==> src/rtl/shift_right_seq_pkg.sv <==
// Shared shifter definitions: default widths and the FSM state encoding used by
// the right shifter, the left shifter and the ALU shift decode.
package shift_right_seq_pkg;

  localparam int WIDTH_DEF   = 16;
  localparam int SHAMT_W_DEF = 4;
  localparam int STEP_DEF    = 1;

  typedef enum logic [1:0] {
    IDLE  = 2'd0,
    SHIFT = 2'd1,
    DONE  = 2'd2
  } state_t;

endpackage

==> src/rtl/shift_right_step.sv <==
// One right-shift iteration by k (0..STEP), vacated top bits set to fill.
// Combinational, zero latency; no flow control.
module shift_right_step
  import shift_right_seq_pkg::*;
#(
  parameter int WIDTH = WIDTH_DEF,
  parameter int KW    = 1
) (
  input  logic [WIDTH-1:0] din,
  input  logic [KW-1:0]    k,
  input  logic             fill,
  output logic [WIDTH-1:0] dout
);

  logic [WIDTH-1:0] fill_mask;

  always_comb begin
    // Ones exactly in the k vacated MSB positions when filling with 1.
    fill_mask = fill ? ~({WIDTH{1'b1}} >> k) : '0;
    dout      = (din >> k) | fill_mask;
  end

endmodule

==> src/rtl/shift_right_seq.sv <==
// Iterative SRL/SRA, STEP bits per clock; result ceil(n/STEP) edges after accept.
// Single-entry: in_ready low in SHIFT/DONE, result held in DONE until out_ready.
module shift_right_seq
  import shift_right_seq_pkg::*;
#(
  parameter int WIDTH   = WIDTH_DEF,
  parameter int SHAMT_W = SHAMT_W_DEF,
  parameter int STEP    = STEP_DEF
) (
  input  logic               clk,
  input  logic               reset,
  input  logic               in_valid,
  output logic               in_ready,
  input  logic [WIDTH-1:0]   A,
  input  logic [SHAMT_W-1:0] shiftAmount,
  input  logic               arith,
  output logic               out_valid,
  input  logic               out_ready,
  output logic [WIDTH-1:0]   out,
  output logic               busy
);

  localparam int                 KW       = $clog2(STEP + 1);
  localparam logic [SHAMT_W-1:0] STEP_AMT = SHAMT_W'(STEP);

  state_t             state;
  logic [SHAMT_W-1:0] rem;
  logic               fill;
  logic [SHAMT_W-1:0] k_amt;
  logic [KW-1:0]      k;
  logic [WIDTH-1:0]   shifted;

  // The last iteration may be shorter than STEP.
  always_comb begin
    k_amt = (rem < STEP_AMT) ? rem : STEP_AMT;
    k     = KW'(k_amt);
  end

  shift_right_step #(
    .WIDTH (WIDTH),
    .KW    (KW)
  ) u_step (
    .din  (out),
    .k    (k),
    .fill (fill),
    .dout (shifted)
  );

  assign in_ready = !reset && (state == IDLE);

  always_ff @(posedge clk) begin
    if (reset) begin
      state     <= IDLE;
      out       <= '0;
      out_valid <= 1'b0;
      busy      <= 1'b0;
      rem       <= '0;
      fill      <= 1'b0;
    end else begin
      case (state)
        IDLE: begin
          if (in_valid) begin
            out  <= A;
            rem  <= shiftAmount;
            fill <= arith & A[WIDTH-1];
            busy <= 1'b1;
            if (shiftAmount == '0) begin
              state     <= DONE;
              out_valid <= 1'b1;
            end else begin
              state <= SHIFT;
            end
          end
        end
        SHIFT: begin
          out <= shifted;
          rem <= rem - k_amt;
          if (rem == k_amt) begin
            state     <= DONE;
            out_valid <= 1'b1;
          end
        end
        DONE: begin
          if (out_ready) begin
            state     <= IDLE;
            out_valid <= 1'b0;
            busy      <= 1'b0;
          end
        end
        default: begin
          state     <= IDLE;
          out_valid <= 1'b0;
          busy      <= 1'b0;
        end
      endcase
    end
  end

endmodule

==> config.mk <==
export PLATFORM = asap7
export DESIGN_NAME = shift_right_seq
export DESIGN_NICKNAME = d
export VERILOG_FILES = /design/src/rtl/shift_right_seq_pkg.sv /design/src/rtl/shift_right_step.sv /design/src/rtl/shift_right_seq.sv
export SDC_FILE = /design/constraint.sdc
export NUM_CORES = 1
export LEC_CHECK = 0
export BUFFER_PORTS_ARGS = -buffer_cell BUFx2_ASAP7_75t_R
export CORE_MARGIN = 1.2
export CORE_UTILIZATION = 55
export CORNER = WC
export DETAILED_ROUTE_END_ITERATION = 6
export PLACE_DENSITY = 0.82
export RECOVER_POWER = 100
export SKIP_LAST_GASP = 1
export SLEW_MARGIN = 10
export SYNTH_ARGS = -nofsm -noshare
export SYNTH_HDL_FRONTEND = slang
export SYNTH_HIERARCHICAL = 1
export SYNTH_MINIMUM_KEEP_SIZE = 0
export SYNTH_SLANG_ARGS = --single-unit
==> constraint.sdc <==
# times in ps, capacitances in fF
create_clock -name clk -period 630 [get_ports clk]
set_clock_uncertainty 20 [all_clocks]
set_input_delay 63 -clock clk [delete_from_list [all_inputs] [get_ports clk]]
set_output_delay 63 -clock clk [all_outputs]
set_load 1 [all_outputs]
[Word level (Yosys, flattened, before mapping)]
Index checks and enable logic that the tools add are counted.
Word-level totals
  flip-flop bits (word level): 25
  output and inout bits: 19
  logic and storage cells: 49
Cells by class
  $add $sub $neg: 1
  order comparisons: 1
  eq/ne operators: 7
  shift-type cells: 2
  mux-type cells: 18
  bitwise operators: 4
  reductions and logical operators: 10
Operator list (count)
  2-to-1 mux 16 bit: 2
  one-hot mux 16 bit (2 select lines): 1
  NOT 16 bit: 1
  bitwise OR 16 bit: 1
  >> shifter 16 x 1 -> 16 bit: 1
  >> shifter 16 x 1 -> 16 bit, first input constant: 1
  2-to-1 mux 2 bit: 4
  2-to-1 mux 4 bit: 2
  one-hot mux 4 bit (2 select lines): 1
  != test 2 bit, second input constant: 3
  one-hot mux 1 bit (3 select lines): 2
  one-hot mux 2 bit (3 select lines): 1
  AND reduction 3 bit: 2
  2-to-1 mux 1 bit: 5
  equality test 4 bit: 1
  zero test 4 bit: 1
  < comparator 4 x 1 -> 1 bit, second input constant: 1
  AND reduction 2 bit: 2
  AND reduction 4 bit: 1
  subtractor 4 bit: 1
  equality test 2 x 1 -> 1 bit, second input constant: 1
  equality test 2 bit, second input constant: 1
  zero test 2 bit: 1
  != test 2 x 1 -> 1 bit, second input constant: 1
  other kinds (5): 5

[Depth between registers and ports, before layout]
Gate-level depths: netlist (run 1).
  depth in word-level cells: 7
  gate-level depth with buffers: 10
  mapped depth without buffers: 8

[Modules after synthesis]
Netlist (run 1), hierarchy kept.
Modules (own cells, without submodules)
  shift_right_seq: times used 1, cells each 191, area each 22.132 sq um
  shift_right_step: times used 1, cells each 35, area each 3.295 sq um

[Worst setup path after synthesis (run 1)]
OpenSTA, ideal clock, no wires.
  path type: register to register
  start: register rem[2]
  end: register out[10]
  library setup time: 8.5 ps
  data arrival time: 451.8 ps
  required time: 601.5 ps
  slack: 149.7 ps
  cell stages (with the launch flop): 11
  buffers on the path: 2
  period minus slack after synthesis: 480.3 ps
  cell sequence: DFFHQNx1 -> NAND3x1 -> NOR2x1 -> INVx1 -> INVx2 -> BUFx6f -> AO21x2 -> AND3x1 -> AO21x1 -> OA211x2 -> BUFx2
On the way
  cells in the longest elaborated chain, start to end: 7
  elaborated cells on any way between the ends: 8
Ends and longest elaborated chain
  start: declaration: RTL line shift_right_seq.sv:27  | logic [SHAMT_W-1:0] rem;
  start signal: assignment: RTL line shift_right_seq.sv:64  | rem <= shiftAmount;
  start signal: assignment: RTL line shift_right_seq.sv:77  | rem <= rem - k_amt;
  < comparator 4 x 1 -> 1 bit (*): RTL line shift_right_seq.sv:35  | k_amt = (rem < STEP_AMT) ? rem : STEP_AMT;
  2-to-1 mux 4 bit (*): RTL line shift_right_seq.sv:35
  via k_amt[0]: RTL line shift_right_seq.sv:29  | logic [SHAMT_W-1:0] k_amt;
  >> shifter 16 x 1 -> 16 bit: RTL line shift_right_step.sv:19  | fill_mask = fill ? ~({WIDTH{1'b1}} >> k) : '0;
  NOT 16 bit: RTL line shift_right_step.sv:19
  2-to-1 mux 16 bit: RTL line shift_right_step.sv:19
  bitwise OR 16 bit (*): RTL line shift_right_step.sv:20  | dout = (din >> k) | fill_mask;
  via shifted[10]: RTL line shift_right_seq.sv:31  | logic [WIDTH-1:0] shifted;
  one-hot mux 16 bit (2 select lines) (*): RTL line shift_right_seq.sv:60  | case (state)
  end signal: assignment: RTL line shift_right_seq.sv:76  | out <= shifted;
  end: declaration: RTL line shift_right_seq.sv:19  | output logic [WIDTH-1:0] out,
Mark *: on every way through the listed nets, which the timed path passes. The rest lies on a longest branch.
A chain may end at the register's enable or synchronous reset.

[Worst setup path in the final report (run 1)]
  start: register rem[2]
  end: register out[0]
Same word-level chain as after synthesis.

==> results of run 1 <==
layer usage:
metal | track usage (%) | wire, µm | vias up | share of wire [%]
M7 | 0 | 0 | - | 0
M6 | 0 | 0 | 0 | 0
M2 | 15.5 | 185 | 980 | 40
M5 | 2.65 | 22 | 0 | 4.8
M4 | 2.08 | 39 | 26 | 8.4
M3 | 13.1 | 215 | 109 | 46
M1 | - | - | 776 | -
timing repair:
action / 4_1_cts / 5_1_grt
setup buffers: 0 / 0
hold endpoints to repair: 4 / 0
hold buffers: 3 / 0
final cells by class:
class	count	area, µm²
Clock buffer	4	0.292
Timing Repair Buffer	48	3.51
Tap cell	48	1.40
Fill cell	255	16.7
Sequential cell	25	7.29
Inverter	31	1.40
Multi-Input combinational cell	136	13.2
placed cells by master (no fill, tap or decap):
cell type / instances
OR2x2_ASAP7_75t_R: 1
INVx3_ASAP7_75t_R: 1
OAI22x1_ASAP7_75t_R: 1
INVx2_ASAP7_75t_R: 1
AOI22x1_ASAP7_75t_R: 1
OR5x1_ASAP7_75t_R: 1
BUFx2_ASAP7_75t_R: 51
AND2x2_ASAP7_75t_R: 17
OAI21x1_ASAP7_75t_R: 1
OR4x1_ASAP7_75t_R: 1
AO21x2_ASAP7_75t_R: 10
INVx1_ASAP7_75t_R: 29
AOI21x1_ASAP7_75t_R: 2
AND5x1_ASAP7_75t_R: 1
NAND3x1_ASAP7_75t_R: 1
AO32x1_ASAP7_75t_R: 2
BUFx3_ASAP7_75t_R: 1
OA33x2_ASAP7_75t_R: 1
OR3x1_ASAP7_75t_R: 3
NOR2x1_ASAP7_75t_R: 4
AND3x1_ASAP7_75t_R: 21
AO221x1_ASAP7_75t_R: 1
OA21x2_ASAP7_75t_R: 4
NAND2x1_ASAP7_75t_R: 21
AO21x1_ASAP7_75t_R: 23
DFFHQNx1_ASAP7_75t_R: 25
OA211x2_ASAP7_75t_R: 19
worst register-to-register path, stage by stage, from the launching register on:
cell	delay, ps
DFFHQNx1_ASAP7_75t_R	119
NAND3x1_ASAP7_75t_R	53
NOR2x1_ASAP7_75t_R	23
INVx1_ASAP7_75t_R	74
INVx2_ASAP7_75t_R	76
AO21x2_ASAP7_75t_R	60
AND3x1_ASAP7_75t_R	26
AO21x1_ASAP7_75t_R	33
OA211x2_ASAP7_75t_R	48
power breakdown:
part           internal [µW]  leakage (µW)  switching (µW)
Sequential              47.4        0.0703            6.21
Combinational           33.1         0.244            30.8
Clock                   5.06       0.00377            11.2
Total                   85.5         0.318            48.2
worst max-delay path by stage:
stage          startpoint       to  cells past startpoint
6_report           rem[2]   out[0]                      8
3_3_place_gp       rem[2]   out[0]                      8
4_1_cts            rem[2]   out[0]                      8
5_1_grt            rem[2]   out[0]                      8
2_1_floorplan      rem[2]  out[10]                     10
3_5_place_dp       rem[2]   out[0]                      8
through the flow:
| step | worst slack, ps | hold slack (ps) | area (µm²) | util, % | cells |
|---|---|---|---|---|---|
| 6_report | 101 | 9.75 | 27.1 | 61.9 | 292 |
| 5_1_grt | 75.1 | 10.5 | 27.1 | 61.9 | 292 |
| 4_1_cts | 105 | 9.77 | 27.1 | 61.9 | 292 |
| 3_5_place_dp | 113 | 57.8 | 26.6 | 60.7 | 285 |
| 3_3_place_gp | 118 | 58.5 | 26.6 | 60.7 | 285 |
| 2_1_floorplan | 150 | 55.0 | 25.4 | - | 226 |
registers in the layout, summed over array words and instances, names as in the netlist:
register / flops
out: 16
busy: 1
out_valid: 1
rem: 4
state: 2
fill: 1
kinds of logic after synthesis:
family / after synthesis / synth area share [%]
flip-flops: 25 / 28.7
AO/OA/AOI/OAI: 65 / 26.8
buffers and inverters: 65 / 19.5
AND/OR/NAND/NOR: 71 / 25.0
==> metrics.csv, run 1 <==
metric,value,unit
result of the run,completed,
layout overhead on the synthesized area,6.48,%
overall global routing resource usage,6.87,%
cells after synthesis,226,
clk slew on worst S/H paths,67,ps
Starting Density,58.1,%
worst vdd ir,0.00117,V
sequential share of the synthesized area,28.7,%
Min-Delay Path Depth,3,
number of clock buffers inserted by TritonCTS,3,
share of synthesized flip-flops with an asynchronous set or reset,0,%
dominant cell by count in the synthesized netlist,INVx1_ASAP7_75t_R,
synthesis-stage register bit count,25,
critical path required time,687,ps
share of the cycle needed by the critical path after routing,84.0,%
peak per-stage delay on the critical path,119,ps
reg-to-reg critical path endpoint,out[0],
worst path cell trace,NAND3x1 > NOR2x1 > INVx1 > INVx2 > AO21x2 > AND3x1 > AO21x1 > OA211x2,
number of maximum-capacitance violations,0,
wire length of the first global-routing pass,784,µm
dominant cell type by area after synthesis,DFFHQNx1_ASAP7_75t_R,
final weighted congestion of routability-driven global placement,0.498,
endpoint of the worst hold path,out_valid,
aggregate negative setup slack,0,ps
number of gates given a new drive strength after cts,0,
category of the worst setup path capture point,register,
wire length after detailed routing,463,µm
count of final setup violators,0,
fraction of layout instances using a drive strength above 1,43.4,%
number of warnings printed during yosys synthesis,33,
RSZ-0062 raised after global routing,false,
root buffer cell,BUFx2_ASAP7_75t_R,
ranking of synthesized cells by instance count,"INVx1_ASAP7_75t_R (29), DFFHQNx1_ASAP7_75t_R (25), AO21x1_ASAP7_75t_R (23)",
number of rows in the core area,24,
average vias per placed instance,6.48,
pin count of the biggest net entering global routing,25,
fin nets,270,
maximum clock insertion buffer count,2,
detailed placement HPWL,335,µm
Crit Reg-Reg Startpoint,rem[2],
Bufs and invs on worst path,2,
worst-margin pin slew,216,ps
final-report max-slew violation count,0,
arrival time reported for the critical path endpoint,586,ps
floorplan die height,9.20,µm
number of design-rule violations left by the first detailed-router iteration,28,
power consumption,134,µW
Mapped Nets,251,
count of cell types in the netlist,28,
largest driver fanout on the critical path,17,
Post-Syn Area,25.4,µm²
Tmin final,529,ps
final number of hold-violating endpoints,0,
critical path's slowest cell,DFFHQNx1_ASAP7_75t_R,
Die Span X,9.20,µm
setup slack on the worst flop-to-flop path,101,ps
launching element type of the critical path,register,
Avg Synthesized Cell Area,0.113,µm²
Worst path top cell family by delay,buffers and inverters,
residual DRC count,0,
count of inserted antenna diode cells,0,
Peak Freq,1890,MHz
source-to-sink clock delay at the later pin of the worst-skew pair,75,ps
cell count of the worst reg-to-reg path,8,
static leakage,0.318,µW
aggregate global routing overflow,0,
remaining antenna violation count after routing,0,
top-area cell type share of the netlist area,28.7,%
area of the core region,43.7,µm²
DIE AREA,84.6,µm²
min-delay src,reset,
number of sinks handled by clock tree synthesis,25,
path category of the worst min-delay check,input pin to register,
critical setup path kind,register to register,
power density over the cells,4950,nW/µm²
number of levels the H-tree was split into,1,
vias in the first global route,1793,
worst-case headroom to the max-slew limit,32.4,%
top-level port count,44,
leading post-synthesis cells by cell area,"DFFHQNx1_ASAP7_75t_R (29%), OA211x2_ASAP7_75t_R (8.7%), BUFx6f_ASAP7_75t_R (8.0%)",
TritonCTS clock tree,built,
DR vias,1891,
Pre-antenna DRT Iters,2,
number of input and output port buffers inserted,43,
top_reg_cell synth,DFFHQNx1_ASAP7_75t_R,
wire per inst,1.59,µm
Note: power is estimated with default switching activity, not from simulation.
==> inputs of run 2 (changes only) <==
--- a/config.mk
+++ b/config.mk
@@ -7,10 +7,10 @@
 export LEC_CHECK = 0
 export BUFFER_PORTS_ARGS = -buffer_cell BUFx2_ASAP7_75t_R
 export CORE_MARGIN = 1.2
-export CORE_UTILIZATION = 55
+export CORE_UTILIZATION = 50
 export CORNER = WC
 export DETAILED_ROUTE_END_ITERATION = 6
-export PLACE_DENSITY = 0.82
+export PLACE_DENSITY = 0.78
 export RECOVER_POWER = 100
 export SKIP_LAST_GASP = 1
 export SLEW_MARGIN = 10
==> constraint.sdc (replaced) <==
# times in ps, capacitances in fF
create_clock -name clk -period 450 [get_ports clk]
set_clock_uncertainty 20 [all_clocks]
set_input_delay 45 -clock clk [delete_from_list [all_inputs] [get_ports clk]]
set_output_delay 45 -clock clk [all_outputs]
set_load 1 [all_outputs]
==> metrics.csv, run 2 (same netlist as run 1, synthesis figures left out) <==
metric,value,unit,change
result of the run,completed,,unchanged
category of the worst setup path capture point,register,,unchanged
number of rows in the core area,25,,was 24
pin count of the biggest net entering global routing,29,,was 25
count of final setup violators,0,,unchanged
clk slew on worst S/H paths,69,ps,was 67 ps
register bank with the most flops,out,,unchanged
power density over the cells,6810,nW/µm²,was 4950 nW/µm²
top-level port count,44,,unchanged
average vias per placed instance,6.35,,was 6.48
max FFs per register,16,,unchanged
sequential cell area,7.29,µm²,unchanged
TritonCTS clock tree,built,,unchanged
detailed placement HPWL,356,µm,was 335 µm
wire length of the first global-routing pass,790,µm,was 784 µm
Die Span X,9.53,µm,was 9.20 µm
largest driver fanout on the critical path,17,,unchanged
arrival time reported for the critical path endpoint,488,ps,was 586 ps
setup slack after layout,18.3,ps,was 101 ps
count of inserted antenna diode cells,0,,unchanged
share of the core filled with cells in the final layout,59.1,%,was 61.9%
number of input and output port buffers inserted,43,,unchanged
maximum clock insertion buffer count,2,,unchanged
path category of the worst min-delay check,input pin to register,,unchanged
Starting Density,53.3,%,was 58.1%
number of clock buffers inserted by TritonCTS,3,,unchanged
number of sinks handled by clock tree synthesis,25,,unchanged
aggregate global routing overflow,0,,unchanged
remaining antenna violation count after routing,0,,unchanged
final number of hold-violating endpoints,0,,unchanged
Pre-antenna DRT Iters,3,,was 2
fraction of layout instances using a drive strength above 1,46.7,%,was 43.4%
vias in the first global route,1861,,was 1793
most used cells in the layout excluding fill and tap cells,"BUFx2_ASAP7_75t_R (63), INVx1_ASAP7_75t_R (28), DFFHQNx1_ASAP7_75t_R (25)",,"was BUFx2_ASAP7_75t_R (51), INVx1_ASAP7_75t_R (29), DFFHQNx1_ASAP7_75t_R (25)"
critical setup path kind,register to register,,unchanged
number of design-rule violations left by the first detailed-router iteration,59,,was 28
fillcell total,298,,was 255
Tmin final,432,ps,was 529 ps
worst-margin pin slew,155,ps,was 216 ps
layout overhead on the synthesized area,10.9,%,was 6.48%
wire per inst,1.54,µm,was 1.59 µm
worst vdd ir,0.00210,V,was 0.00117 V
residual DRC count,0,,unchanged
"commonest non-fill, non-tap cell in the layout",BUFx2_ASAP7_75t_R,,unchanged
critical path required time,506,ps,was 687 ps
multi-input combinational cell area,13.2,µm²,about the same
static leakage,0.336,µW,was 0.318 µW
number of levels the H-tree was split into,1,,unchanged
floorplan die height,9.53,µm,was 9.20 µm
worst-case headroom to the max-slew limit,51.7,%,was 32.4%
final-report max-slew violation count,0,,unchanged
number of maximum-capacitance violations,0,,unchanged
area of the core region,47.7,µm²,was 43.7 µm²
DIE AREA,90.8,µm²,was 84.6 µm²
overall global routing resource usage,6.63,%,was 6.87%
wire length after detailed routing,472,µm,was 463 µm
source-to-sink clock delay at the later pin of the worst-skew pair,75,ps,about the same
launching element type of the critical path,register,,unchanged
fin nets,283,,was 270
RSZ-0062 raised after global routing,false,,unchanged
power consumption,192,µW,was 134 µW
pre-CTS worst setup slack,11.9,ps,was 113 ps
DR vias,1948,,was 1891
final weighted congestion of routability-driven global placement,0.496,,was 0.498
root buffer cell,BUFx2_ASAP7_75t_R,,unchanged
largest registers in the final layout,"out: 16 flops, rem: 4 flops, state: 2 flops",,unchanged
Peak Freq,2320,MHz,was 1890 MHz
share of the cycle needed by the critical path after routing,95.9,%,was 84.0%
## run 2: path summary, 6_finish.rpt
path	startpoint	end	slack, ps	cells after the start
worst max-delay path	rem[1]	out[10]	18	8
worst min-delay path	out_ready	state[1]	4	4
worst max register to register	rem[1]	out[10]	18	8
worst min register to register	out_valid	out_valid	57	1
## run 2: metrics by stage
step / area (µm²) / std cells / hold slack (ps) / setup TNS [ps]
after global placement: 27.4 / 296 / 57.9 / 0
final: 28.2 / 307 / 3.73 / 0
after global routing: 28.2 / 307 / 0.948 / 0
after detailed placement: 27.4 / 296 / 58.3 / 0
after floorplan: 25.5 / 226 / 42.9 / -10.9
after CTS: 28.1 / 306 / 0.534 / 0
## run 2: layout make-up
cell class                 instances  share of cell area, %
inverter                          31                   5.12
sequential                        25                   25.9
clock buffer                       4                   1.03
multi-input combinational        136                   46.9
tap                               50                   5.17
timing repair buffer              61                   15.9
## run 2: worst max-delay path: stages, from the launching register on
cell and delay (ps):
DFFHQNx1_ASAP7_75t_R 105, NAND3x1_ASAP7_75t_R 45, NOR2x1_ASAP7_75t_R 32, INVx3_ASAP7_75t_R 37, INVx3_ASAP7_75t_R 39, AO21x2_ASAP7_75t_R 47, AND3x1_ASAP7_75t_R 25, AO21x1_ASAP7_75t_R 32
OA211x2_ASAP7_75t_R 47
## run 2: timing repair
action                                 CTS  global route
hold buffers                             6             1
setup endpoints to repair                0            16
gates resized for setup                  0             1
setup buffers                            0             0
endpoints found under the hold margin    5             1
## run 2: where the power goes
group          internal [µW]  switching, µW
registers               66.3           6.14
logic                   49.3           47.1
clock network           7.08           15.7
total                    123           69.0
## run 2: routing by layer
layer  GRT usage [%]  vias up  part of all wire, %  wire (µm)
M3              12.9      109                   47        223
M4              2.01       25                  9.1         43
M2              15.3     1012                   40        188
M1                 -      802                    -          -
M6                 0        0                    0          0
M7                 0        -                    0          0
M5              1.85        0                  3.6         17
==> inputs of run 3 (changes only) <==
--- a/config.mk
+++ b/config.mk
@@ -6,10 +6,11 @@
 export NUM_CORES = 1
 export LEC_CHECK = 0
 export BUFFER_PORTS_ARGS = -buffer_cell BUFx2_ASAP7_75t_R
-export CORE_MARGIN = 1.2
+export CORE_MARGIN = 1.5
 export CORE_UTILIZATION = 50
 export CORNER = WC
 export DETAILED_ROUTE_END_ITERATION = 6
+export HOLD_SLACK_MARGIN = 6.0
 export PLACE_DENSITY = 0.78
 export RECOVER_POWER = 100
 export SKIP_LAST_GASP = 1
==> metrics.csv, run 3 (same netlist as run 1, synthesis figures left out) <==
metric,value,unit,change
result of the run,completed,,unchanged
sequential group share of total power,37.9,%,was 37.8%
power density over the cells,6800,nW/µm²,was 6810 nW/µm²
number of levels the H-tree was split into,1,,unchanged
pre-CTS worst setup slack,12.4,ps,was 11.9 ps
final cell area excluding filler cells,28.4,µm²,was 28.2 µm²
post-CTS setup buffers,0,,unchanged
routed length on M3,229,µm,was 223 µm
fin nets,284,,was 283
aggregate global routing overflow,0,,unchanged
setup slack after layout,21.4,ps,was 18.3 ps
number of maximum-capacitance violations,0,,unchanged
critical path required time,506,ps,about the same
path category of the worst min-delay check,input pin to register,,unchanged
final-report max-slew violation count,0,,unchanged
DR vias,1965,,was 1948
Die Span X,10.1,µm,was 9.53 µm
critical setup path kind,register to register,,unchanged
TritonCTS clock tree,built,,unchanged
number of input and output port buffers inserted,43,,unchanged
Switching Power,69.4,µW,was 69.0 µW
DR WL M4,45,µm,was 43 µm
number of sinks handled by clock tree synthesis,25,,unchanged
combinational cell fraction of total power,50.3,%,was 50.4%
vias in the first global route,1817,,was 1861
largest registers in the final layout,"out: 16 flops, rem: 4 flops, state: 2 flops",,unchanged
fraction of layout instances using a drive strength above 1,46.9,%,was 46.7%
wire per inst,1.60,µm,was 1.54 µm
Net Sw Frac,36.0,%,was 35.9%
final weighted congestion of routability-driven global placement,0.496,,unchanged
layout overhead on the synthesized area,11.6,%,was 10.9%
non-filler instance count after layout,308,,was 307
number of design-rule violations left by the first detailed-router iteration,77,,was 59
worst-margin pin slew,126,ps,was 155 ps
static leakage,0.340,µW,was 0.336 µW
wire length of the first global-routing pass,787,µm,was 790 µm
detailed placement HPWL,373,µm,was 356 µm
share of the cycle needed by the critical path after routing,95.2,%,was 95.9%
setup slack on the worst flop-to-flop path,21,ps,was 18 ps
top-level port count,44,,unchanged
most used cells in the layout excluding fill and tap cells,"BUFx2_ASAP7_75t_R (63), INVx1_ASAP7_75t_R (28), DFFHQNx1_ASAP7_75t_R (25)",,unchanged
remaining antenna violation count after routing,0,,unchanged
clk slew on worst S/H paths,67,ps,was 69 ps
DIE AREA,103,µm²,was 90.8 µm²
largest driver fanout on the critical path,17,,unchanged
root buffer cell,BUFx2_ASAP7_75t_R,,unchanged
worst-case headroom to the max-slew limit,60.6,%,was 51.7%
max FFs per register,16,,unchanged
maximum clock insertion buffer count,2,,unchanged
area of the core region,47.7,µm²,unchanged
P_int,123,µW,about the same
Starting Density,53.3,%,unchanged
Peak Freq,2330,MHz,was 2320 MHz
Pre-antenna DRT Iters,2,,was 3
peak per-stage delay on the critical path,105,ps,about the same
residual DRC count,0,,unchanged
placed inst area,27.4,µm²,about the same
RSZ-0062 raised after global routing,false,,unchanged
pin count of the biggest net entering global routing,25,,was 29
source-to-sink clock delay at the later pin of the worst-skew pair,74,ps,was 75 ps
overall global routing resource usage,5.90,%,was 6.63%
arrival time reported for the critical path endpoint,485,ps,was 488 ps
number of rows in the core area,25,,unchanged
average vias per placed instance,6.38,,was 6.35
floorplan die height,10.1,µm,was 9.53 µm
count of final setup violators,0,,unchanged
Tmin final,429,ps,was 432 ps
wire length on M2,194,µm,was 188 µm
wire length after detailed routing,492,µm,was 472 µm
count of inserted antenna diode cells,0,,unchanged
launching element type of the critical path,register,,unchanged
"commonest non-fill, non-tap cell in the layout",BUFx2_ASAP7_75t_R,,unchanged
category of the worst setup path capture point,register,,unchanged
critical path's slowest cell,DFFHQNx1_ASAP7_75t_R,,unchanged
placed insts,295,,was 296
worst path cell trace,NAND3x1 > NOR2x1 > INVx3 > INVx4 > AO21x2 > AND3x1 > AO21x1 > OA211x2,,was NAND3x1 > NOR2x1 > INVx3 > INVx3 > AO21x2 > AND3x1 > AO21x1 > OA211x2
worst vdd ir,0.00165,V,was 0.00210 V
register bank with the most flops,out,,unchanged
final number of hold-violating endpoints,0,,unchanged
number of clock buffers inserted by TritonCTS,3,,unchanged
clock group share of total power,11.8,%,was 11.9%
## run 3: cell types whose count changed in the layout (fill, tap and decap cells not counted), sizes merged
cell,before,now
BUF,65,66
## run 3: area by class of cell
| class | count | area [µm²] |
|---|---|---|
| Clock buffer | 4 | 0.292 |
| Fill cell | 289 | 19.4 |
| Inverter | 31 | 1.44 |
| Multi-Input combinational cell | 136 | 13.2 |
| Sequential cell | 25 | 7.29 |
| Tap cell | 50 | 1.46 |
| Timing Repair Buffer | 62 | 4.65 |
## run 3: path summary, 6_finish.rpt
| check | startpoint | endpoint | depth (start not counted) |
|---|---|---|---|
| worst max-delay path | rem[1] | out[1] | 8 |
| worst min-delay path | shiftAmount[2] | out_valid | 4 |
| worst max register to register | rem[1] | out[1] | 8 |
| worst min register to register | out_valid | out_valid | 1 |
## run 3: routing by layer
layer / up-vias / GRT usage, % / part of all wire [%]
M1: 804 / - / -
M2: 1015 / 13.0 / 39
M3: 117 / 11.8 / 47
M4: 29 / 1.65 / 9.1
M5: 0 / 2.09 / 4.7
M6: 0 / 0 / 0
M7: - / 0 / 0
## run 3: power groups by stage
stage	Combinational, µW	Clock, µW	Sequential [µW]
finish	97.0	22.7	73.1
global route	102	24.9	73.8
CTS	96.8	22.8	73.2
detailed placement	95.3	0	75.3
global placement	94.9	0	75.3
floorplan	94.4	0	75.2
## run 3: repair_timing
item                                    in CTS  in global routing
resized for setup                            0                  2
hold buffers                                 9                  0
endpoints found under the setup margin       0                 15
endpoints found under the hold margin        6                  0
## run 3: critical path: cells and delay by family (launching register included)
kind	cells	cell delay, ps
AOI/OAI and AO/OA	3	125
DFF	1	105
and+or+nand+nor	3	103
buffers and inverters	2	75
## run 3: stage by stage
step	power (µW)	utilization, %	TNS, ps	hold WS (ps)
3_3_place_gp	170	57.4	0	58.1
3_5_place_dp	171	57.4	0	58.2
5_1_grt	201	59.4	0	6.17
2_1_floorplan	170	-	-10.9	42.9
4_1_cts	193	59.4	0	8.87
6_report	193	59.4	0	10.8
